$ cat src/rtl/pcss_chip_pkg.sv
// Shared types and width helpers for the off-chip link (tx and future rx side).
package pcss_chip_pkg;

    // Ceiling log2, never less than 1 so it can always size a vector.
    function automatic int clog2(input int n);
        int r;
        r = 0;
        while ((1 << r) < n) r++;
        return (r < 1) ? 1 : r;
    endfunction

    function automatic int calc_dw(input int fw, input int connect);
        return fw + clog2(connect);
    endfunction

    function automatic int calc_nbeat(input int dw, input int beat_w);
        return (dw + beat_w - 1) / beat_w;
    endfunction

    localparam int FW_DEFAULT             = 59;
    localparam int CONNECT_DEFAULT        = 2;
    localparam int CHIPDATA_WIDTH_DEFAULT = 16;

    localparam int DW    = calc_dw(FW_DEFAULT, CONNECT_DEFAULT);
    localparam int NBEAT = calc_nbeat(DW, CHIPDATA_WIDTH_DEFAULT);

    typedef enum logic [0:0] {
        IDLE = 1'b0,
        SEND = 1'b1
    } tx_state_e;

endpackage

$ cat src/rtl/chip_tx_fifo.sv
// Synchronous flit FIFO with registered full flag; a write while full is dropped,
// a read while empty is ignored, and read+write together keeps the count.
module chip_tx_fifo
    import pcss_chip_pkg::*;
#(
    parameter int WIDTH = 60,
    parameter int DEPTH = 4
) (
    input  logic                        clk,
    input  logic                        rst_n,
    input  logic                        wr_en,
    input  logic [WIDTH-1:0]            wr_data,
    input  logic                        rd_en,
    output logic [WIDTH-1:0]            rd_data,
    output logic                        full,
    output logic                        empty,
    output logic [clog2(DEPTH+1)-1:0]   count
);

    localparam int AW   = clog2(DEPTH);
    localparam int CNTW = clog2(DEPTH+1);

    logic [WIDTH-1:0] mem_q [DEPTH];
    logic [AW-1:0]    wr_ptr_q, wr_ptr_d;
    logic [AW-1:0]    rd_ptr_q, rd_ptr_d;
    logic [CNTW-1:0]  count_q, count_d;
    logic             full_q, full_d;
    logic             wr_ok, rd_ok;

    always_comb begin
        wr_ok    = wr_en && !full_q;
        rd_ok    = rd_en && (count_q != '0);
        wr_ptr_d = wr_ok ? wr_ptr_q + AW'(1) : wr_ptr_q;
        rd_ptr_d = rd_ok ? rd_ptr_q + AW'(1) : rd_ptr_q;
        count_d  = count_q + CNTW'(wr_ok) - CNTW'(rd_ok);
        full_d   = (count_d == CNTW'(DEPTH));
    end

    always_ff @(posedge clk or negedge rst_n) begin
        if (!rst_n) begin
            wr_ptr_q <= '0;
            rd_ptr_q <= '0;
            count_q  <= '0;
            full_q   <= 1'b0;
        end else begin
            wr_ptr_q <= wr_ptr_d;
            rd_ptr_q <= rd_ptr_d;
            count_q  <= count_d;
            full_q   <= full_d;
        end
    end

    // Storage carries no reset; validity is tracked by the pointers alone.
    always_ff @(posedge clk) begin
        if (wr_ok) mem_q[wr_ptr_q] <= wr_data;
    end

    assign rd_data = mem_q[rd_ptr_q];
    assign full    = full_q;
    assign empty   = (count_q == '0);
    assign count   = count_q;

endmodule

$ cat src/rtl/chip_link_tx.sv
// Off-chip link transmitter: buffers tagged flits, serializes them LSB beat first with
// per-beat parity, and replays a flit on far-end parity error. PCSS_CHIP_ODD_PARITY_EN selects odd parity.
module chip_link_tx
    import pcss_chip_pkg::*;
#(
    parameter int FW             = 59,
    parameter int CONNECT        = 2,
    parameter int CHIPDATA_WIDTH = 16,
    parameter int FIFO_DEPTH     = 4,
    parameter int MAX_RETRY      = 3
) (
    input  logic                          clk,
    input  logic                          rst_n,
    input  logic                          data_out_wr,
    input  logic [FW+clog2(CONNECT)-1:0]  data_out,
    output logic                          send_fifo_full,
    output logic [CHIPDATA_WIDTH-1:0]     send_data_out,
    output logic                          send_data_valid,
    output logic                          send_data_par,
    input  logic                          send_data_ready,
    input  logic                          send_data_err,
    output logic                          drop_pulse,
    output logic                          busy
);

    localparam int FLIT_W   = calc_dw(FW, CONNECT);
    localparam int NUM_BEAT = calc_nbeat(FLIT_W, CHIPDATA_WIDTH);
    localparam int PAD_W    = NUM_BEAT * CHIPDATA_WIDTH;
    localparam int BCW      = clog2(NUM_BEAT);
    localparam int RCW      = clog2(MAX_RETRY+1);
    localparam int FCW      = clog2(FIFO_DEPTH+1);

    logic              fifo_rd;
    logic              fifo_empty;
    logic [FLIT_W-1:0] fifo_head;
    logic [FCW-1:0]    fifo_count;

    chip_tx_fifo #(
        .WIDTH (FLIT_W),
        .DEPTH (FIFO_DEPTH)
    ) u_fifo (
        .clk     (clk),
        .rst_n   (rst_n),
        .wr_en   (data_out_wr),
        .wr_data (data_out),
        .rd_en   (fifo_rd),
        .rd_data (fifo_head),
        .full    (send_fifo_full),
        .empty   (fifo_empty),
        .count   (fifo_count)
    );

    tx_state_e         state_q, state_d;
    logic [BCW-1:0]    beat_cnt_q, beat_cnt_d;
    logic [RCW-1:0]    retry_cnt_q, retry_cnt_d;
    logic [FLIT_W-1:0] flit_q, flit_d;
    logic              drop_q, drop_d;
    logic              handshake;
    logic              last_beat;
    logic              flit_end;

    always_comb begin
        state_d     = state_q;
        beat_cnt_d  = beat_cnt_q;
        retry_cnt_d = retry_cnt_q;
        flit_d      = flit_q;
        drop_d      = 1'b0;
        fifo_rd     = 1'b0;
        flit_end    = 1'b0;
        handshake   = (state_q == SEND) && send_data_ready;
        last_beat   = (beat_cnt_q == BCW'(NUM_BEAT-1));

        case (state_q)
            IDLE: begin
                if (!fifo_empty) begin
                    fifo_rd     = 1'b1;
                    flit_d      = fifo_head;
                    beat_cnt_d  = '0;
                    retry_cnt_d = '0;
                    state_d     = SEND;
                end
            end
            SEND: begin
                if (handshake) begin
                    if (send_data_err) begin
                        if (retry_cnt_q < RCW'(MAX_RETRY)) begin
                            retry_cnt_d = retry_cnt_q + RCW'(1);
                            beat_cnt_d  = '0;
                        end else begin
                            drop_d   = 1'b1;
                            flit_end = 1'b1;
                        end
                    end else if (last_beat) begin
                        flit_end = 1'b1;
                    end else begin
                        beat_cnt_d = beat_cnt_q + BCW'(1);
                    end

                    // Finished or dropped: chain straight into the next flit when one is waiting.
                    if (flit_end) begin
                        retry_cnt_d = '0;
                        beat_cnt_d  = '0;
                        if (!fifo_empty) begin
                            fifo_rd = 1'b1;
                            flit_d  = fifo_head;
                        end else begin
                            state_d = IDLE;
                        end
                    end
                end
            end
            default: state_d = IDLE;
        endcase
    end

    always_ff @(posedge clk or negedge rst_n) begin
        if (!rst_n) begin
            state_q     <= IDLE;
            beat_cnt_q  <= '0;
            retry_cnt_q <= '0;
            drop_q      <= 1'b0;
        end else begin
            state_q     <= state_d;
            beat_cnt_q  <= beat_cnt_d;
            retry_cnt_q <= retry_cnt_d;
            drop_q      <= drop_d;
        end
    end

    always_ff @(posedge clk) begin
        flit_q <= flit_d;
    end

    logic [PAD_W-1:0] flit_pad;
    logic             beat_par;

    // Zero-extend so the unused top bits of the last beat go out as 0.
    always_comb begin
        flit_pad               = '0;
        flit_pad[FLIT_W-1:0]   = flit_q;
    end

    assign send_data_valid = (state_q == SEND);
    assign send_data_out   = send_data_valid ?
                             flit_pad[beat_cnt_q*CHIPDATA_WIDTH +: CHIPDATA_WIDTH] : '0;

`ifdef PCSS_CHIP_ODD_PARITY_EN
    assign beat_par = ~^send_data_out;
`else
    assign beat_par = ^send_data_out;
`endif

    assign send_data_par = send_data_valid & beat_par;
    assign drop_pulse    = drop_q;
    assign busy          = (fifo_count != '0) || (state_q == SEND);

endmodule

$ cat config.mk
export PLATFORM = asap7
export DESIGN_NAME = chip_link_tx
export DESIGN_NICKNAME = d
export VERILOG_FILES = /design/src/rtl/pcss_chip_pkg.sv /design/src/rtl/chip_tx_fifo.sv /design/src/rtl/chip_link_tx.sv
export SDC_FILE = /design/constraint.sdc
export NUM_CORES = 1
export LEC_CHECK = 0
export BUFFER_PORTS_ARGS = -buffer_cell BUFx2_ASAP7_75t_R
export CELL_PAD_IN_SITES_DETAIL_PLACEMENT = 1
export CELL_PAD_IN_SITES_GLOBAL_PLACEMENT = 1
export CORE_ASPECT_RATIO = 0.5
export CORE_MARGIN = 1
export CORE_UTILIZATION = 45
export CORNER = TC
export DETAILED_ROUTE_END_ITERATION = 16
export GPL_TIMING_DRIVEN = 1
export PLACE_DENSITY = 0.79
export SYNTH_ARGS = -nofsm -noshare
export SYNTH_HDL_FRONTEND = slang
export SYNTH_SLANG_ARGS = --single-unit
$ cat constraint.sdc
# times in ps, capacitances in fF
create_clock -name clk -period 860 [get_ports clk]
set_clock_uncertainty 20 [all_clocks]
set_input_delay 129 -clock clk [delete_from_list [all_inputs] [get_ports clk]]
set_output_delay 129 -clock clk [all_outputs]
set_load 10 [all_outputs]
; After elaboration in Yosys (flattened, before gate mapping)
; Memories as Yosys holds them, arrays and structs flattened.
; Index checks and enable logic that the tools add are counted.
[word_totals]
out_inout_bits = 21
ram_bits = 240
memories = 1
ff_bits = 74
[memory_table]
columns = name, depth, width, rd, rd_ports_with_merged_regs, wr, line_no
row1 = u_fifo.mem_q, 4, 60, 1, 0, 1, chip_tx_fifo.sv:23  ; logic [WIDTH-1:0] mem_q [DEPTH];
[classes]
shift = 1
order_cmp = 1
n_mux = 34
eq_ne = 9
add_sub_neg = 6
bitwise_logic = 2
n_reduce_logical = 11
[op_table]
columns = operator, n
row1 = 60-bit two-way mux, 3
row2 = 60-bit case mux with 2 select lines, 1
row3 = 64-bit by 7-bit indexed part select with 16-bit output, 1
row4 = 2-bit two-way mux, 10
row5 = 16-bit two-way mux, 1
row6 = 16-bit XOR reduction, 1
row7 = 1-bit two-way mux, 15
row8 = 2-bit by 1-bit adder with 2-bit output (second input constant), 4
row9 = 2-bit case mux with 2 select lines, 2
row10 = 4-bit AND reduction, 2
row11 = 2-bit by 1-bit inequality test with 1-bit output (second input constant), 2
row12 = 4-bit by 2-bit inequality test with 1-bit output (second input constant), 1
row13 = 4-bit by 3-bit inequality test with 1-bit output (second input constant), 1
row14 = 1-bit case mux with 2 select lines, 2
row15 = 3-bit by 1-bit adder with 3-bit output, 1
row16 = 3-bit == test (second input constant), 1
row17 = 1-bit logical AND, 3
row18 = 3-bit logical NOT, 1
row19 = 3-bit by 1-bit inequality test with 1-bit output (second input constant), 1
row20 = 3-bit by 2-bit inequality test with 1-bit output (second input constant), 1
row21 = 3-bit nonzero test, 1
row22 = 3-bit by 1-bit subtractor with 3-bit output, 1
row23 = 2-bit == test (second input constant), 1
row24 = 2-bit less-than comparator (second input constant), 1
row25 = 6 further kinds, 6

; Logic depth before layout (Yosys ltp)
; Gate-level depths: netlist of the first run.
[logic_depth]
ltp_word = 11
ltp_mapped = 14
depth_no_buf = 12

; Modules after synthesis
; A second synthesis of the first run with hierarchy kept.
[hier_totals]
hier_cells = 1688
area_unflattened_um2 = 222.010
[by_module_without_submodules]
columns = mod, area_each_um2, cells_per_inst, instances
row1 = chip_tx_fifo, 161.532, 1276, 1
row2 = chip_link_tx, 60.478, 412, 1

; Worst setup path before layout of the first run
; No wires, ideal clock.
[synth_timing]
path_type = register -> output
start = reg beat_cnt_q[0]
end = out send_data_par
path_buffers = 2
t_required_ps = 711.0
arrival_time_ps = 358.3
slack_ps = 352.7
path_stages_with_launch = 11
cell_sequence = DFFASRHQNx1 > BUFx12f > INVx4 > BUFx6f > AOI211x1 > OA211x2 > AO211x2 > OA211x2 > OR3x1 > AO21x1 > XNOR2x1
[synth_via]
elab_chain_cells = 4
[synth_rtl]
columns = item, line_no
row1 = "start, declared", chip_link_tx.sv:54  ; logic [BCW-1:0] beat_cnt_q, beat_cnt_d;
row2 = "start signal, assigned", chip_link_tx.sv:124  ; beat_cnt_q <= beat_cnt_d;
row3 = 64-bit by 7-bit indexed part select with 16-bit output, chip_link_tx.sv:145  ; flit_pad[beat_cnt_q*CHIPDATA_WIDTH +: CHIPDATA_WIDTH] : '0;
row4 = 16-bit two-way mux, chip_link_tx.sv:144  ; assign send_data_out = send_data_valid ?
row5 = 16-bit XOR reduction, chip_link_tx.sv:150  ; assign beat_par = ^send_data_out;
row6 = 1-bit AND, chip_link_tx.sv:153  ; assign send_data_par = send_data_valid & beat_par;
row7 = "end, declared", chip_link_tx.sv:19  ; output logic send_data_par,
; No other way between the ends.

; Worst setup path after layout of the first run
; Ends and elaborated chain as after synthesis.

==> metrics.md, run 1 <==
| Metric | Value |
|---|---|
| Status | `completed` |
| Critical Path Sink Type | `primary output` |
| Maximum number of pins on one net before global-route repair | `121` |
| Overall power consumption | `2.457 mW` |
| Starting utilization of the core area | `45.40%` |
| Portion of the post-synthesis area used by sequential elements | `44.38%` |
| Post-synthesis cell area | `209.1 sq um` |
| Post-synthesis instance total | `1554` |
| Core outline area | `around 460 sq um` |
| Clock tree root buffer cell | `BUFx8` |
| Leakage power | `174.7 nW` |
| Maximum clock path buffer count | `3` |
| Via-to-Cell Ratio | `7.829` |
| Overall fraction of global-route tracks in use | `under 10%` |
| Worst setup slack before clock tree synthesis | `216.1 ps` |
| Hold Buf Count CTS | `0` |
| Critical path type | `reg -> out` |
| Depth of the CTS H-tree | `1` |
| HPWL after detailed placement | `2791 um` |
| Avg Synthesized Cell Area | `0.1345 sq um` |
| Top-level I/O count | `86` |
| Clock latency on the worst-skew pair | `89 ps` |
| Post-placement cell count | `approximately 1700` |
| # port buffers | `85` |
| Count of antenna-violating nets left after detailed routing | `0` |
| Type of origin of the critical path | `flip-flop` |
| Yosys reg bits | `~310` |
| Number of global-route vias before repair | `13212` |
| Global-route wire length before repair | `6891 um` |
| Design internal power | `~1.6 mW` |
| Post-CTS clock slew at the launch and capture registers of the worst setup and hold paths | `18 ps` |
| Dominant cells by area after synthesis | `DFFHQNx1 42%, AO21x1 14%, NOR2x1 11%, AND2x2 4.1%, OA211x2 4.0%` |
| Antenna diode instance count | `0` |
| Commonest non-fill, non-tap cell in the layout | `AO21x1` |
| Count of pins over their slew limit | `0` |
| Critical path data arrival time | `596 ps` |
| Total clock sinks | `314` |
| Unique cell type count in the Yosys netlist | `38` |
| Final period demand of the worst path | `744.8 ps` |
| Areal power density over the cells | `~11000 mW/mm^2` |
| Ratio of cells with drive above 1 in the final layout | `a little over a quarter` |
| Power share of the clock group | `13.2%` |
| Full die area | `around 560 sq um` |
| Hold crit path type | `in -> async` |
| Number of rows in the core area | `56` |
| Cell accounting for the most synthesized area | `DFFHQNx1` |
| Crit path max fanout | `34` |
| Final hold slack | `22.84 ps` |
| Share of Yosys cell area claimed by the top area cell type | `41.84%` |
| Tcrit/Tclk final | `86.61%` |
| Setup repair after global routing missed its margin | `no` |
| Number of nets in the finished design | `1630` |
| # resized after CTS | `0` |
| Count of endpoints failing setup in the final report | `0` |
| MaxCap Viol Count | `0` |
| Sequential group share of total power | `41.1%` |
| Comb pwr share | `45.7%` |
| DRC viols | `0` |
| Total length of routed wires | `4397 um` |
| DIE WIDTH | `32.48 um` |
| Remaining global-route overflow | `0` |
| Worst endpoint required time | `711 ps` |
| Tightest slew margin relative to the limit | `9.995%` |
| Length of the first detailed-routing pass in iterations | `4` |
| CTS tree | `built` |
| Net switching power | `a little under 900 uW` |
| Slew of the pin with the lowest slew margin | `approximately 290 ps` |
| Overall via count from detail_route | `13434` |
| Die span in y | `17.24 um` |
| Layout-stage area growth over the synthesis result | `4.965%` |
| Post-route non-filler standard cell count | `between 1500 and 2000` |
| Wire length per cell | `2.562 um` |
| Weighted congestion at the end of routability-driven global placement | `approximately 0.55` |
| Worst Setup Slack, final | `115.2 ps` |
| Max IR drop VDD | `3.707 mV` |
| Post CTS Setup Buffer Count | `0` |
| Synthesis Warnings | `1` |
| Switching share of power | `35.84%` |
| Layout filler cell count | `2819` |
| Sum Neg Setup Slack | `0 ps` |
| TritonCTS Buffers | `17` |
| Timing-limited maximum frequency | `1343 MHz` |
| Count of final hold-check violations | `0` |
| Leading cell types in the layout, fill and taps excluded | `345 x AO21x1, 300 x DFFHQNx1, 257 x NOR2x1` |
| First-iteration detailed-routing DRC count | `roughly 280` |
-- cells in the mapped netlist --
library cell,instances
DFFHQNx1,300
AOI22x1,1
AND5x1,1
OR4x1,2
OA21x2,26
AND4x1,4
NOR2x1,257
AO211x2,22
NAND3x1,1
INVx1,46
AOI21x1,31
NAND2x2,1
OAI22x1,4
AOI211x1,15
INVx4,1
AND3x1,4
BUFx2,112
OR2x2,48
BUFx6f,1
NOR3x1,1
XOR2x2,3
AO33x2,2
AND2x2,97
OR3x1,36
OAI21x1,38
XNOR2x1,1
AO21x1,345
XNOR2x2,9
INVx2,1
DFFASRHQNx1,14
BUFx4f,2
BUFx12f,3
OA211x2,72
AND2x4,1
BUFx3,4
FAx1,1
NAND2x1,46
TIEHIx1,1
-- worst paths after layout --
path | startpoint | cells after the start | slack (ps) | end
worst max-delay path | beat_cnt_q[0] | 9 | 115 | send_data_par
worst min-delay path | rst_n | 1 | 23 | drop_pulse
worst max register to register | beat_cnt_q[0] | 12 | 293 | u_fifo.full
worst min register to register | flit_q[11] | 1 | 33 | flit_q[11]
max in group asynchronous | rst_n | 1 | 769 | u_fifo.rd_ptr_q[0]
min in group clk | flit_q[11] | 1 | 33 | flit_q[11]
-- state kept, by name, summed over array words and instances, names as in the netlist --
name and count:
u_fifo.mem_q 240, flit_q 60, u_fifo.count 3, beat_cnt_q 2, retry_cnt_q 2, u_fifo.rd_ptr_q 2, u_fifo.wr_ptr_q 2, drop_pulse 1
send_data_valid 1, u_fifo.full 1
-- cells by family after synthesis --
kind of cell / count (synthesis) / synth area share, %
flops: 314 / 44.38
compound gates: 556 / 27.77
buf+inv: 170 / 5.663
fa+ha+maj: 1 / 0.09764
other cells: 1 / 0.02092
xor+xnor: 13 / 1.004
simple gates: 499 / 21.06
-- cell type report --
type	count	area, sq um	share of cell area, %
tie	14	0.6124	0.2791
tap	141	4.112	1.874
inverter	48	2.187	0.9966
timing repair buffer	100	7.917	3.608
multi-input combinational	1069	104.4	47.57
sequential	314	92.79	42.28
clock inverter	5	0.4811	0.2193
clock buffer	25	6.955	3.169
-- per-stage QoR --
step | utilization, % | area, sq um
4_1_cts | 47.65 | 219.4
5_1_grt | 47.65 | 219.4
6_report | 47.65 | 219.4
3_5_place_dp | 46.04 | 212.0
2_1_floorplan | - | 209.6
3_3_place_gp | 46.04 | 212.0
-- power groups by stage --
stage | clock network (mW) | registers [mW] | logic [mW]
after CTS | 0.328 | 1.01 | 1.12
after detailed placement | 0 | 1.03 | 1.12
final | 0.326 | 1.01 | 1.12
after floorplan | 0 | 0.995 | 1.02
after global placement | 0 | 1.02 | 1.10
after global routing | 0.340 | 1.02 | 1.18
-- critical path: stages (launching register included) --
cell and delay (ps):
DFFASRHQNx1 130, INVx4 79, AOI211x1 55, OA211x2 47, AO211x2 26, OA211x2 40
OR3x1 29, AO21x1 26, XNOR2x1 23, BUFx2 36
-- per-layer routing --
metal  wire length [um]  global-route usage, %  share of wire, %  up-vias
M1                    -                      -                 -     5235
M2                 1831                  22.25                42     7572
M3                 2149                  19.94                49      503
M4                  267                  1.712               6.1      124
M5                  149                  1.988               3.4        0
M6                    0                      0                 0        0
M7                    0                      0                 0        -
Note: power is estimated with default switching activity, not from simulation.
==> run 2: changes to the inputs <==
--- a/config.mk
+++ b/config.mk
@@ -17,4 +17,6 @@
 export PLACE_DENSITY = 0.79
 export SYNTH_ARGS = -nofsm -noshare
 export SYNTH_HDL_FRONTEND = slang
+export SYNTH_HIERARCHICAL = 1
+export SYNTH_MINIMUM_KEEP_SIZE = 0
 export SYNTH_SLANG_ARGS = --single-unit
==> metrics.md, run 2 <==
| Metric | Value |
|---|---|
| Status | `completed` |
| CP Capture Point | `send_data_par` |
| DIE WIDTH | `33.41 um` |
| Top flip-flop cell by instance count after synthesis | `DFFHQNx1` |
| Synthesis Warnings | `33` |
| Clock latency on the worst-skew pair | `between 80 and 90 ps` |
| CTS tree | `built` |
| DRC viols | `0` |
| Crit path max fanout | `34` |
| Remaining global-route overflow | `0` |
| Commonest non-fill, non-tap cell in the layout | `AO21x1` |
| Total routed wire length on the M2 layer | `1875 um` |
| Post-route non-filler standard cell count | `1848` |
| Avg Synthesized Cell Area | `about 0.13 sq um` |
| TritonCTS Buffers | `17` |
| Die span in y | `17.71 um` |
| Tightest slew margin relative to the limit | `between 10% and 20%` |
| Worst reg2reg path startpoint | `u_fifo/rd_ptr_q[1]` |
| Overall power consumption | `2.576 mW` |
| HPWL after detailed placement | `about 2600 um` |
| Total clock sinks | `314` |
| Critical Path Sink Type | `primary output` |
| Total length of routed wires | `4144 um` |
| MaxCap Viol Count | `0` |
| Tcrit/Tclk final | `86.28%` |
| Hold crit path type | `in -> async` |
| Post-CTS clock slew at the launch and capture registers of the worst setup and hold paths | `18 ps` |
| First-iteration detailed-routing DRC count | `338` |
| Post-synthesis instance total | `1688` |
| Type of origin of the critical path | `flip-flop` |
| # port buffers | `85` |
| Most flop-heavy register | `u_fifo/mem_q` |
| Core outline area | `482.8 sq um` |
| Layout filler cell count | `3068` |
| Leakage power | `174.2 nW` |
| Final instance area | `229.7 sq um` |
| Count of pins over their slew limit | `0` |
| Length in cells of the worst reg-to-reg path | `6` |
| Wire length per cell | `2.242 um` |
| Portion of the post-synthesis area used by sequential elements | `41.79%` |
| # resized after CTS | `0` |
| Setup repair after global routing missed its margin | `no` |
| Amount of wire on M4 after detailed routing | `178 um` |
| Cell type of the slowest stage on the worst timing path | `INVx2` |
| Post-placement cell count | `1816` |
| Max IR drop VDD | `4.197 mV` |
| Top cell by count, worst path | `OA211x2` |
| Largest incremental delay on the critical path | `88 ps` |
| Critical path launch point | `beat_cnt_q[1]` |
| Hold Buf Count CTS | `0` |
| Share of Yosys cell area claimed by the top area cell type | `39.40%` |
| Critical path data arrival time | `593 ps` |
| Leading cell types in the layout, fill and taps excluded | `405 x AO21x1, 333 x NOR2x1, 300 x DFFHQNx1` |
| Reg-to-Reg End | `flit_q[16]` |
| Unique cell type count in the Yosys netlist | `32` |
| Number of global-route vias before repair | `12881` |
| Top cells by instance count after synthesis | `406 x AO21x1, 333 x NOR2x1, 300 x DFFHQNx1, 141 x INVx1, 92 x NAND2x1` |
| Dominant cells by area after synthesis | `DFFHQNx1 39%, AO21x1 16%, NOR2x1 13%, AO211x2 4.9%, OA211x2 4.3%` |
| Number of nets in the finished design | `~1800` |
| Slew of the pin with the lowest slew margin | `approximately 290 ps` |
| Count of final hold-check violations | `0` |
| Maximum number of pins on one net before global-route repair | `229` |
| Count of antenna-violating nets left after detailed routing | `0` |
| Antenna diode instance count | `0` |
| Overall via count from detail_route | `around 14000` |
| CP Cell Sequence | `BUFx3 > INVx2 > OA211x2 > OA211x2 > OA211x2 > OA211x2 > OA211x2 > OA21x2 > BUFx2` |
| Sum Neg Setup Slack | `0 ps` |
| Timing-limited maximum frequency | `1348 MHz` |
| Maximum clock path buffer count | `3` |
| Weighted congestion at the end of routability-driven global placement | `approximately 0.56` |
| Placement Cell Area | `roughly 220 sq um` |
| Length of the first detailed-routing pass in iterations | `4` |
| Count of endpoints failing setup in the final report | `0` |
| Total M3 wirelength after detailed routing | `just under 2000 um` |
| Worst endpoint required time | `711 ps` |
| Count leader, synth | `AO21x1` |
| Clock tree root buffer cell | `BUFx8` |
| Depth of the CTS H-tree | `1` |
| Async set-reset flop share out of synthesis | `4.459%` |
| Highest signal layer in the routed design | `M5` |
| Overall fraction of global-route tracks in use | `8.311%` |
| Number of flip-flops in the largest register | `240` |
| Top-level I/O count | `between 80 and 90` |
| Yosys reg bits | `314` |
| Global-route wire length before repair | `6509 um` |
| Post-synthesis cell area | `~220 sq um` |
| Cell accounting for the most synthesized area | `DFFHQNx1` |
| Layout-stage area growth over the synthesis result | `3.448%` |
| Post CTS Setup Buffer Count | `0` |
| Full die area | `591.6 sq um` |
| Reg-to-reg slack, setup | `385 ps` |
| Starting utilization of the core area | `45.98%` |
| Utilization of the core after routing | `47.56%` |
| Critical path type | `reg -> out` |
| Ratio of cells with drive above 1 in the final layout | `around a fifth` |
| Via-to-Cell Ratio | `roughly 7.4` |
| Number of rows in the core area | `between 50 and 60` |
| Areal power density over the cells | `11220 mW/mm^2` |
| Final period demand of the worst path | `742.0 ps` |
==> run 2: changes by cell type after synthesis, moves of 46 or more <==
cell / previous run / this run
NOR2x1: 257 / 333
AO21x1: 345 / 406
BUFx2: 112 / 57
INVx1: 46 / 141
NAND2x1: 46 / 92
AND2x2: 97 / 33
OR2x2: 48 / 1
==> run 2: cell type report <==
class	instances	area [sq um]	area share (%)
clock buffer	23	5.817	2.533
multi-input combinational	1104	110.0	47.90
timing repair buffer	98	8.850	3.853
tap	143	4.170	1.816
inverter	145	6.430	2.800
tie	14	0.6124	0.2666
clock inverter	7	0.9914	0.4317
sequential	314	92.79	40.40
==> run 2: cell families (layout without fill, tap and decap cells) <==
family                     Yosys count  after routing  synth area share (%)
DFF                                314            314                 41.79
and+or+nand+nor                    484            484                 19.18
adders and majority gates            1              1               0.09194
AOI/OAI and AO/OA                  612            612                 29.77
xor gates and xnor gates             7              7                0.5057
other                                2             14               0.03940
buffers and inverters              268            273                 8.623
==> run 2: metal layers <==
layer / vias up / global-route usage (%)
M4: 104 / 1.543
M6: 0 / 0
M1: 5606 / -
M2: 7560 / 20.35
M7: - / 0
M5: 0 / 1.378
M3: 335 / 17.07
==> run 2: where the power goes <==
group	internal, mW	switching [mW]	total, mW
registers	0.837	0.187	1.02
logic	0.631	0.620	1.25
clock network	0.147	0.154	0.300
total	1.62	0.960	2.58
==> run 2: critical path: cells and delay by family (launching register included) <==
kind	cells	cell delay [ps]
buffers and inverters	3	179
DFF	1	55
AOI/OAI and AO/OA	6	249
==> run 2: worst min path at each step <==
stage,start,endpoint,slack (ps),depth (start not counted)
5_1_grt,rst_n,retry_cnt_q[0],20,1
3_3_place_gp,flit_q[48],flit_q[48],47,2
2_1_floorplan,flit_q[16],flit_q[16],43,2
3_5_place_dp,flit_q[48],flit_q[48],45,2
6_report,rst_n,drop_pulse,25,1
4_1_cts,rst_n,drop_pulse,22,1
==> run 2: stage by stage <==
step           setup slack, ps  hold slack [ps]
6_report                 118.0            24.97
5_1_grt                  103.7            19.83
4_1_cts                  126.4            22.34
3_5_place_dp             223.2            45.26
3_3_place_gp             227.9            46.60
2_1_floorplan            372.6            43.34
